===== src/rtl/kamacore_stage_if_if.sv =====
// Fetch-stage bundle: instruction-memory request/response, redirect input and the IF/ID output.
// The fetch stage is the master; the memory, the later stages and the decode stage form the slave.
interface kamacore_stage_if_if;
    logic        imem_req_valid;
    logic        imem_req_ready;
    logic [31:0] imem_req_addr;
    logic        imem_rsp_valid;
    logic [31:0] imem_rsp_data;
    logic        redirect_valid;
    logic [31:0] redirect_pc;
    logic        id_ready;
    logic        if_id_valid;
    logic [31:0] if_id_pc;
    logic [31:0] if_id_instruction;

    modport master (
        output imem_req_valid, imem_req_addr, if_id_valid, if_id_pc, if_id_instruction,
        input  imem_req_ready, imem_rsp_valid, imem_rsp_data, redirect_valid, redirect_pc, id_ready
    );
    modport slave (
        input  imem_req_valid, imem_req_addr, if_id_valid, if_id_pc, if_id_instruction,
        output imem_req_ready, imem_rsp_valid, imem_rsp_data, redirect_valid, redirect_pc, id_ready
    );
endinterface


===== src/rtl/kamacore_stage_if.sv =====
// Instruction fetch stage: credit-limited in-order fetcher feeding a small buffer that drives IF/ID.
// Redirects empty the buffer and mark in-flight responses to be dropped as they return.
module kamacore_stage_if #(
    parameter logic [31:0] RESET_PC   = 32'h0000_0000,
    parameter int          FIFO_DEPTH = 2,
    parameter logic [31:0] NOP_INSN   = 32'h0000_0013
) (
    input  logic                clk,
    input  logic                rst,
    kamacore_stage_if_if.master bus
);
    localparam int AW = $clog2(FIFO_DEPTH);
    localparam int CW = AW + 1;
    localparam logic [CW:0] DEPTH_X = (CW+1)'(FIFO_DEPTH);

    typedef enum logic {BOOT, FETCH} state_e;

    state_e        state_q, state_d;
    logic [31:0]   pc_q, pc_d;
    logic [CW-1:0] outstanding_q, outstanding_d;
    logic [CW-1:0] drop_q, drop_d;
    logic [CW-1:0] count_q, count_d;
    logic [AW-1:0] pq_wr_q, pq_wr_d, pq_rd_q, pq_rd_d;
    logic [AW-1:0] bw_q, bw_d, br_q, br_d;
    logic [31:0]   pq_q       [FIFO_DEPTH];
    logic [31:0]   pq_d       [FIFO_DEPTH];
    logic [31:0]   buf_pc_q   [FIFO_DEPTH];
    logic [31:0]   buf_pc_d   [FIFO_DEPTH];
    logic [31:0]   buf_insn_q [FIFO_DEPTH];
    logic [31:0]   buf_insn_d [FIFO_DEPTH];

    logic redir, credit, req_valid, hs, rsp_take, keep, head_valid, pop;

    assign redir      = bus.redirect_valid;
    // Credit counts words in flight plus words buffered, so a response always has a slot.
    assign credit     = ({1'b0, outstanding_q} + {1'b0, count_q}) < DEPTH_X;
    assign req_valid  = (state_q == FETCH) && !redir && credit;
    assign hs         = req_valid && bus.imem_req_ready;
    // Responses with nothing in flight (e.g. stragglers from before a reset) are ignored.
    assign rsp_take   = bus.imem_rsp_valid && (outstanding_q != '0);
    assign keep       = rsp_take && (drop_q == '0) && !redir;
    assign head_valid = (count_q != '0) && !redir;
    assign pop        = head_valid && bus.id_ready;

    assign bus.imem_req_valid    = req_valid;
    assign bus.imem_req_addr     = pc_q;
    assign bus.if_id_valid       = head_valid;
    assign bus.if_id_pc          = head_valid ? buf_pc_q[br_q]   : 32'h0;
    assign bus.if_id_instruction = head_valid ? buf_insn_q[br_q] : NOP_INSN;

    always_comb begin
        state_d       = (state_q == BOOT) ? FETCH : state_q;
        pc_d          = pc_q;
        pq_d          = pq_q;
        pq_wr_d       = pq_wr_q;
        pq_rd_d       = pq_rd_q;
        outstanding_d = outstanding_q + CW'(hs) - CW'(rsp_take);
        drop_d        = drop_q;
        buf_pc_d      = buf_pc_q;
        buf_insn_d    = buf_insn_q;
        bw_d          = bw_q;
        br_d          = br_q;
        count_d       = count_q;

        if (redir)
            pc_d = bus.redirect_pc & ~32'h3;
        else if (hs)
            pc_d = pc_q + 32'd4;

        if (hs) begin
            pq_d[pq_wr_q] = pc_q;
            pq_wr_d       = pq_wr_q + 1'b1;
        end
        if (rsp_take)
            pq_rd_d = pq_rd_q + 1'b1;

        // Everything still in flight after this cycle belongs to the abandoned path.
        if (redir)
            drop_d = outstanding_q - CW'(rsp_take);
        else if (rsp_take && (drop_q != '0))
            drop_d = drop_q - 1'b1;

        if (redir) begin
            bw_d    = '0;
            br_d    = '0;
            count_d = '0;
        end else begin
            if (keep) begin
                buf_pc_d[bw_q]   = pq_q[pq_rd_q];
                buf_insn_d[bw_q] = bus.imem_rsp_data;
                bw_d             = bw_q + 1'b1;
            end
            if (pop)
                br_d = br_q + 1'b1;
            count_d = count_q + CW'(keep) - CW'(pop);
        end
    end

    always_ff @(posedge clk) begin
        pq_q       <= pq_d;
        buf_pc_q   <= buf_pc_d;
        buf_insn_q <= buf_insn_d;
        if (!rst) begin
            state_q       <= BOOT;
            pc_q          <= RESET_PC;
            outstanding_q <= '0;
            drop_q        <= '0;
            count_q       <= '0;
            pq_wr_q       <= '0;
            pq_rd_q       <= '0;
            bw_q          <= '0;
            br_q          <= '0;
        end else begin
            state_q       <= state_d;
            pc_q          <= pc_d;
            outstanding_q <= outstanding_d;
            drop_q        <= drop_d;
            count_q       <= count_d;
            pq_wr_q       <= pq_wr_d;
            pq_rd_q       <= pq_rd_d;
            bw_q          <= bw_d;
            br_q          <= br_d;
        end
    end
endmodule


===== src/flat_wrapper.sv =====
// flat-port wrapper written by rule: the top's interface ports become plain ports
module kamacore_stage_if_flat 
#(
    parameter logic [31:0] RESET_PC   = 32'h0000_0000,
    parameter int          FIFO_DEPTH = 2,
    parameter logic [31:0] NOP_INSN   = 32'h0000_0013
)
  (clk, rst, bus_imem_req_valid, bus_imem_req_addr, bus_if_id_valid, bus_if_id_pc, bus_if_id_instruction, bus_imem_req_ready, bus_imem_rsp_valid, bus_imem_rsp_data, bus_redirect_valid, bus_redirect_pc, bus_id_ready);
  kamacore_stage_if_if bus_i ();
  input  logic clk;
  input  logic rst;
  output wire logic [$bits(bus_i.imem_req_valid)-1:0] bus_imem_req_valid;
  output wire logic [$bits(bus_i.imem_req_addr)-1:0] bus_imem_req_addr;
  output wire logic [$bits(bus_i.if_id_valid)-1:0] bus_if_id_valid;
  output wire logic [$bits(bus_i.if_id_pc)-1:0] bus_if_id_pc;
  output wire logic [$bits(bus_i.if_id_instruction)-1:0] bus_if_id_instruction;
  input wire logic [$bits(bus_i.imem_req_ready)-1:0] bus_imem_req_ready;
  input wire logic [$bits(bus_i.imem_rsp_valid)-1:0] bus_imem_rsp_valid;
  input wire logic [$bits(bus_i.imem_rsp_data)-1:0] bus_imem_rsp_data;
  input wire logic [$bits(bus_i.redirect_valid)-1:0] bus_redirect_valid;
  input wire logic [$bits(bus_i.redirect_pc)-1:0] bus_redirect_pc;
  input wire logic [$bits(bus_i.id_ready)-1:0] bus_id_ready;
  assign bus_imem_req_valid = bus_i.imem_req_valid;
  assign bus_imem_req_addr = bus_i.imem_req_addr;
  assign bus_if_id_valid = bus_i.if_id_valid;
  assign bus_if_id_pc = bus_i.if_id_pc;
  assign bus_if_id_instruction = bus_i.if_id_instruction;
  assign bus_i.imem_req_ready = bus_imem_req_ready;
  assign bus_i.imem_rsp_valid = bus_imem_rsp_valid;
  assign bus_i.imem_rsp_data = bus_imem_rsp_data;
  assign bus_i.redirect_valid = bus_redirect_valid;
  assign bus_i.redirect_pc = bus_redirect_pc;
  assign bus_i.id_ready = bus_id_ready;
  kamacore_stage_if #(.RESET_PC(RESET_PC), .FIFO_DEPTH(FIFO_DEPTH), .NOP_INSN(NOP_INSN)) u_core (.clk(clk), .rst(rst), .bus(bus_i));
endmodule

===== config.mk =====
export PLATFORM = asap7
export DESIGN_NAME = kamacore_stage_if_flat
export DESIGN_NICKNAME = d
export VERILOG_FILES = /design/src/rtl/kamacore_stage_if_if.sv /design/src/rtl/kamacore_stage_if.sv /design/src/flat_wrapper.sv
export SDC_FILE = /design/constraint.sdc
export NUM_CORES = 1
export LEC_CHECK = 0
export ABC_AREA = 1
export BUFFER_PORTS_ARGS = -buffer_cell BUFx2_ASAP7_75t_R
export CORE_ASPECT_RATIO = 0.5
export CORE_MARGIN = 1
export CORE_UTILIZATION = 50
export CORNER = BC
export CTS_BUF_LIST = BUFx4_ASAP7_75t_R
export CTS_CLUSTER_DIAMETER = 10
export CTS_CLUSTER_SIZE = 25
export DETAILED_ROUTE_END_ITERATION = 12
export PLACE_DENSITY = 0.76
export SLEW_MARGIN = 20
export SYNTH_ARGS = -nofsm -noshare
export SYNTH_HDL_FRONTEND = slang
export SYNTH_SLANG_ARGS = --single-unit

===== constraint.sdc =====
# times in ps, capacitances in fF
create_clock -name clk -period 205 [get_ports clk]
set_input_delay 41 -clock clk [delete_from_list [all_inputs] [get_ports clk]]
set_output_delay 41 -clock clk [all_outputs]
set_load 0.5 [all_outputs]

==> results of run 1 <==
area by class of cell:
class                           count  area [um2]
Fill cell                        1644         122
Multi-Input combinational cell    906        88.0
Sequential cell                   225        65.8
Timing Repair Buffer              438        38.3
Inverter                          174        7.99
Tap cell                          118        3.44
Clock buffer                       15        1.53
Tie cell                            4       0.175
registers in the layout, summed over array words and instances (netlist names), 2 cells and up:
register                  count
u_core.buf_insn_q            64
u_core.drop_q                 2
u_core.outstanding_q          2
u_core.buf_pc_q              60
u_core.count_q                2
u_core.bus.imem_req_addr     30
u_core.pq_q                  60
worst max-delay path, delay by kind of cell, from the launching register on:
kind	cells	cell delay (ps)
compound gates	2	39
flops	1	47
buf+inv	4	61
power groups by stage:
stage	Sequential (uW)	Combinational [uW]	Clock [uW]
2_1_floorplan	2520	933	0
4_1_cts	2480	1150	672
6_report	2500	1200	665
5_1_grt	2520	1250	712
3_3_place_gp	2540	1040	0
3_5_place_dp	2550	1060	0
stage by stage:
step,power [uW],cells,cell area (um2),utilization (%),hold WS [ps]
after floorplan,3450,1411,167,-,31.8
after global routing,4490,1880,205,62.7,0.144
after CTS,4310,1838,200,60.9,0.320
after global placement,3580,1670,183,56.0,44.4
final,4370,1880,205,62.7,1.63
after detailed placement,3610,1670,183,56.0,44.3
cell families (layout without fill, tap and decap cells):
group           Yosys count  count (layout)  synth area share [%]
compound gates          372             373                  21.7
xor+xnor                  9               9                 0.864
buf+inv                 277             627                  9.52
flops                   225             225                  39.3
other cells               1               4                0.0262
simple gates            524             524                  28.6
layout by cell type (no fill, tap or decap), types with 10 or more instances in the layout:
master | netlist | final
BUFx3 | 25 | 140
OAI21x1 | 51 | 51
BUFx2 | 73 | 253
AO21x1 | 220 | 220
OA21x2 | 58 | 59
BUFx12f | 0 | 10
INVx1 | 171 | 155
AOI21x1 | 36 | 36
NOR2x2 | 4 | 35
DFFHQNx1 | 225 | 210
NOR2x1 | 334 | 303
BUFx6f | 5 | 29
NAND3x1 | 12 | 12
NAND2x1 | 141 | 137
DFFHQNx2 | 0 | 15
INVx2 | 2 | 15
BUFx4 | 0 | 15
worst paths after layout:
kind / from / endpoint / cells after the start
worst max-delay path: u_core.count_q[0] / bus_if_id_pc[29] / 6
worst min-delay path: bus_redirect_pc[13] / u_core.bus.imem_req_addr[13] / 5
worst max register to register: u_core.bus.imem_req_addr[2] / u_core.bus.imem_req_addr[18] / 8
worst min register to register: u_core.pq_q[63] / u_core.pq_q[63] / 2
layer usage:
layer  GRT usage [%]  wire, um  vias up
M2              23.1      1350     6540
M7                 0         0        -
M3              20.5      1760      611
M4              2.14       322      149
M5              2.26       124        0
M1                 -         -     5055
M6                 0         0        0
repair_timing:
item,in CTS,in global routing
hold buffers,106,11
setup endpoints to repair,93,95
pin swaps,4,12
gates cloned,2,6
hold endpoints to repair,101,11
setup buffers,50,33
gates resized for setup,74,66
==> impl_results.md, run 1 <==
- Fin Clk Skew: 5.99 ps
- Critical path data required time: 164 ps
- Drt initial violations: 242
- Yosys warnings: 1
- Combinational power share: 27.5%
- Worst-Skew Late Latency: 73 ps
- Crit path capture type: primary output
- Max IR drop VDD: 7260 uV
- Gpl congestion: 0.563
- Minimum clock period: 264 ps
- LEAKAGE: 0.137 uW
- Synth top area share: 39.3%
- Hold Path Class: in -> reg
- Die height: 14.9 um
- Count leader, synth: NOR2x1
- # setup viols final: 64
- Final worst slack: -58.7 ps
- Share of post-route cells with drive strength above 1: 35.0%
- Ys async rst share: 0%
- Reg clk slew, reported paths: 37 ps
- Sw Ratio: 29.1%
- Seq pwr share: 57.3%
- Die W: 27.9 um
- Post-Syn Area per Cell: 0.119 um2
- Nets: 1831
- Clock Tree Buf Depth: 3
- H-tree depth reported by CTS: 1
- CP Class: reg -> out
- Final routed DRC violation total: 0
- # diodes: 0
- Slew @ Worst Pin: 95.2 ps
- PwrDens: 21300 nW/um2
- Switch Pwr: 1270 uW
- Antenna viol nets, final: 0
- IO Port Bufs: 161
- CTS tree: done
- Failing checks: negative setup slack
- Pins Over Slew Limit: 0
- Top cells by area in the synthesized netlist: DFFHQNx1 39%, NOR2x1 17%, AO21x1 12%
- CP startpoint kind: register
- CP Cell Sequence: INVx2, OA21x2, BUFx3, OAI21x1, INVx1, BUFx2
- Slowest library cell on the worst path: DFFHQNx1
- Commonest cells post-synth: 334 x NOR2x1, 225 x DFFHQNx1, 220 x AO21x1, 171 x INVx1, 141 x NAND2x1
- Final hold vios: 0
- Io pins: 168
- Internal: 3090 uW
- Crit share post-route: 129%
- Status: complete, but fails checks
- Via Count: 12400
- CTS Buf Count: 12
- Clock sink count: 225
- Routed WL per cell: 1.89 um
- Mapped Cells: 1408
- Mapped cell area: 167 um2
- Post-synth top area cell: DFFHQNx1
- Core area: 328 um2
- Aggregate routed wire length: 3550 um
- 1st-pass router iterations: 4
- Hpwl dp: 2470 um
- Clk network pwr share: 15.2%
- Layout area overhead: 22.8%
- Initial core utilization: 51.0%
- Grt total ovfl: 0
- R2R setup slack: 4 ps
- Gr usage total: 9.91%
- Vias in the first global route: 11600
- First-pass GRT wire length: 5470 um
- Rel. slew slack: 70.2%
- Pin count of the biggest net entering global routing: 41
- Post-place setup slack: -3.40 ps
- Max incr delay on CP: 47 ps
- Ys flop type: DFFHQNx1
- # Max-Cap Violations: 0
- CP arrival: 223 ps
- Clk root buf: BUFx4
- Fmax: 3.79 GHz
- Final TNS setup: -3436 ps
- DR vias/cell: 6.57
- Die area: 416 um2
- Register area share after synthesis: 39.3%
- Rows: 47
- Flops & latches, synth: 225
- Unique masters post-synth: 30
- Crit path max fanout: 6
- RSZ-0062 raised after global routing: true
Power figures use the tool's default switching activity.
==> run 2: changes to the inputs <==
--- a/config.mk
+++ b/config.mk
@@ -15,6 +15,7 @@
 export CTS_CLUSTER_DIAMETER = 10
 export CTS_CLUSTER_SIZE = 25
 export DETAILED_ROUTE_END_ITERATION = 12
+export HOLD_SLACK_MARGIN = 2.0
 export PLACE_DENSITY = 0.76
 export SLEW_MARGIN = 20
 export SYNTH_ARGS = -nofsm -noshare
==> run 2 against run 1 <==
  * The flow still finishes with violations (negative setup slack)
  * Via count grew 0.34%
  * Fmax grew 0.37%
  * Global-route usage is essentially flat
  * Critical path depth is the same
  * First-iteration DRC count shrank 4.1%
  * Combinational power is essentially flat
  * Setup slack gained 0.96 ps
  * Sequential power is essentially flat
  * Register-to-register slack gained 2 ps
  * Worst hold slack gained 0.96 ps
  * Routed wire length grew 1.4%
==> impl_results.md, run 2 (same netlist as run 1, synthesis figures left out) <==
- Status: complete, but fails checks
- Failing checks: negative setup slack
- Die height: 14.9 um (unchanged)
- Nets: 1860 (+1.6%)
- Clk root buf: BUFx4
- # Max-Cap Violations: 0 (unchanged)
- H-tree depth reported by CTS: 1 (unchanged)
- CP arrival: 222 ps (about the same)
- M4 WL post-DR: 317 um (-1.6%)
- Minimum clock period: 263 ps (-0.964 ps)
- Crit path capture type: primary output
- Die W: 27.9 um (unchanged)
- Initial core utilization: 51.0% (unchanged)
- Internal: 3100 uW (+0.32%)
- Grt total ovfl: 0 (unchanged)
- CP Class: reg -> out
- Fill cells: 1630 (-0.85%)
- Worst R2R Path Depth: 9 (+1)
- Share of post-route cells with drive strength above 1: 36.0% (+1.1 points)
- Final routed DRC violation total: 0 (unchanged)
- Rel. slew slack: 71.5% (+1.2 points)
- Max incr delay on CP: 46 ps (about the same)
- Crit path max fanout: 6 (unchanged)
- Largest regs: u_core.buf_insn_q x64, u_core.buf_pc_q x60, u_core.pq_q x60
- Crit share post-route: 128% (-0.47 points)
- Largest Register: u_core.buf_insn_q
- Worst path buffer plus inverter count: 4 (unchanged)
- Aggregate routed wire length: 3600 um (+1.4%)
- # diodes: 0 (unchanged)
- R2R setup slack: 5 ps (+2 ps)
- Fin Clk Skew: 7.04 ps (+1.05 ps)
- Worst-Skew Late Latency: 74 ps (about the same)
- Most common cell after layout, fill and taps aside: NOR2x1
- Switch Pwr: 1280 uW (+0.53%)
- DR vias/cell: 6.49 (-1.2%)
- M2 WL: 1370 um (+1.4%)
- Fmax: 3.81 GHz (+0.37%)
- Clk network pwr share: 15.2% (about the same)
- R2R Path End: u_core.pq_q[25]
- Routed WL per cell: 1.89 um (-0.19%)
- Layout area overhead: 24.1%
- CP Cell Sequence: INVx2, OA21x2, BUFx3, OAI21x1, INVx1, BUFx2
- Core area: 328 um2 (unchanged)
- LEAKAGE: 0.139 uW (+1.0%)
- CTS tree: done
- CTS Buf Count: 12 (unchanged)
- Hpwl dp: 2470 um (unchanged)
- Clock sink count: 225 (unchanged)
- Seq pwr share: 57.1% (-0.2 points)
- IO Port Bufs: 161 (unchanged)
- Gr usage total: 9.91% (about the same)
- Final hold vios: 0 (unchanged)
- Combinational power share: 27.6% (about the same)
- Antenna viol nets, final: 0 (unchanged)
- Max FFs per register: 64 (unchanged)
- Worst hold path depth: 5 (unchanged)
- Die area: 416 um2 (unchanged)
- Hold Path Class: in -> reg
- Via Count: 12400 (+0.34%)
- Hold slack final: 2.59 ps (+0.961 ps)
- Io pins: 168 (unchanged)
- Critical path data required time: 164 ps (about the same)
- Post-place setup slack: -3.40 ps (unchanged)
- Slew @ Worst Pin: 91.4 ps (-3.86 ps)
- Critical path origin: u_core.count_q[0]
- Pin count of the biggest net entering global routing: 41 (unchanged)
- Rows: 47 (unchanged)
- Reg clk slew, reported paths: 37 ps (about the same)
- Sw Ratio: 29.1% (+0.044 points)
- Detail Route M3 WL: 1780 um (+1.4%)
- Most frequent cells in the layout: 303 x NOR2x1, 281 x BUFx2, 220 x AO21x1
- Final worst slack: -57.7 ps (+0.964 ps)
- RSZ-0062 raised after global routing: true
- CP startpoint kind: register
- Drt initial violations: 232 (-4.1%)
- Slowest library cell on the worst path: DFFHQNx1
- Worst r2r src: u_core.count_q[0]
- Hold path start: bus_redirect_pc[21]
- Gpl congestion: 0.563 (unchanged)
- Critical path depth: 6 (unchanged)
- PwrDens: 21100 nW/um2 (-0.65%)
- Top Family by Delay on Critical Path: buffers and inverters
- Clock Tree Buf Depth: 3 (unchanged)
- Pins Over Slew Limit: 0 (unchanged)
- 1st-pass router iterations: 4 (unchanged)
- # setup viols final: 64 (unchanged)
- Max IR drop VDD: 7240 uV (-0.37%)
- Vias in the first global route: 11600 (+0.44%)
- Min-Delay Endpoint: u_core.bus.imem_req_addr[21]
- First-pass GRT wire length: 5470 um (about the same)
==> run 2: changes by cell type in the layout (fill, tap and decap cells not counted) <==
cell / change
BUFx3: +1
BUFx2: +28
==> run 2: how the worst max path moves through the flow <==
stage / slack [ps] / end
2_1_floorplan: 11 / u_core.bus.imem_req_addr[18]
3_3_place_gp: -3 / u_core.bus.imem_req_addr[6]
3_5_place_dp: -3 / u_core.bus.imem_req_addr[6]
4_1_cts: -58 / bus_if_id_instruction[24]
5_1_grt: -67 / bus_if_id_pc[21]
6_report: -58 / bus_if_id_pc[29]
==> run 2: area by class of cell <==
| class | instances | area, um2 | share of cell area, % |
|---|---|---|---|
| Clock buffer | 15 | 1.53 | 0.738 |
| Inverter | 174 | 7.99 | 3.85 |
| Multi-Input combinational cell | 906 | 88.0 | 42.4 |
| Sequential cell | 225 | 65.8 | 31.7 |
| Tap cell | 118 | 3.44 | 1.66 |
| Tie cell | 4 | 0.175 | 0.0844 |
| Timing Repair Buffer | 467 | 40.5 | 19.5 |
==> run 2: worst min-delay path, cell delays in order <==
cell,delay [ps]
BUFx2,10
BUFx2,12
NAND2x1,6
OA21x2,13
AOI21x1,7
==> run 2: timing repair <==
action                                 4_1_cts  5_1_grt
pin swaps                                    4       15
setup buffers                               50       34
cloned                                       2        6
gates resized for setup                     74       66
setup endpoints to repair                   93       96
endpoints found under the hold margin      101       32
hold buffers                               119       26
==> run 2: through the flow <==
step	cells	total power, uW	instance area [um2]	util [%]	TNS, ps
after floorplan	1411	3450	167	-	0
final	1909	4380	207	63.3	-3408
after CTS	1851	4310	201	61.2	-3474
after detailed placement	1670	3610	183	56.0	-12.4
after global routing	1909	4500	207	63.3	-4073
after global placement	1670	3580	183	56.0	-7.33
==> run 2: power groups by stage <==
stage,clock [uW],combinational [uW],sequential [uW]
2_1_floorplan,0,933,2520
3_3_place_gp,0,1040,2540
3_5_place_dp,0,1060,2550
4_1_cts,672,1160,2480
5_1_grt,713,1270,2520
6_report,667,1210,2500
==> run 2: layer usage <==
layer | GRT usage [%] | vias up | part of all wire, %
M1 | - | 5113 | -
M2 | 23.0 | 6526 | 38
M3 | 20.6 | 612 | 50
M4 | 2.14 | 146 | 8.8
M5 | 2.22 | 0 | 3.7
M6 | 0 | 0 | 0
M7 | 0 | - | 0
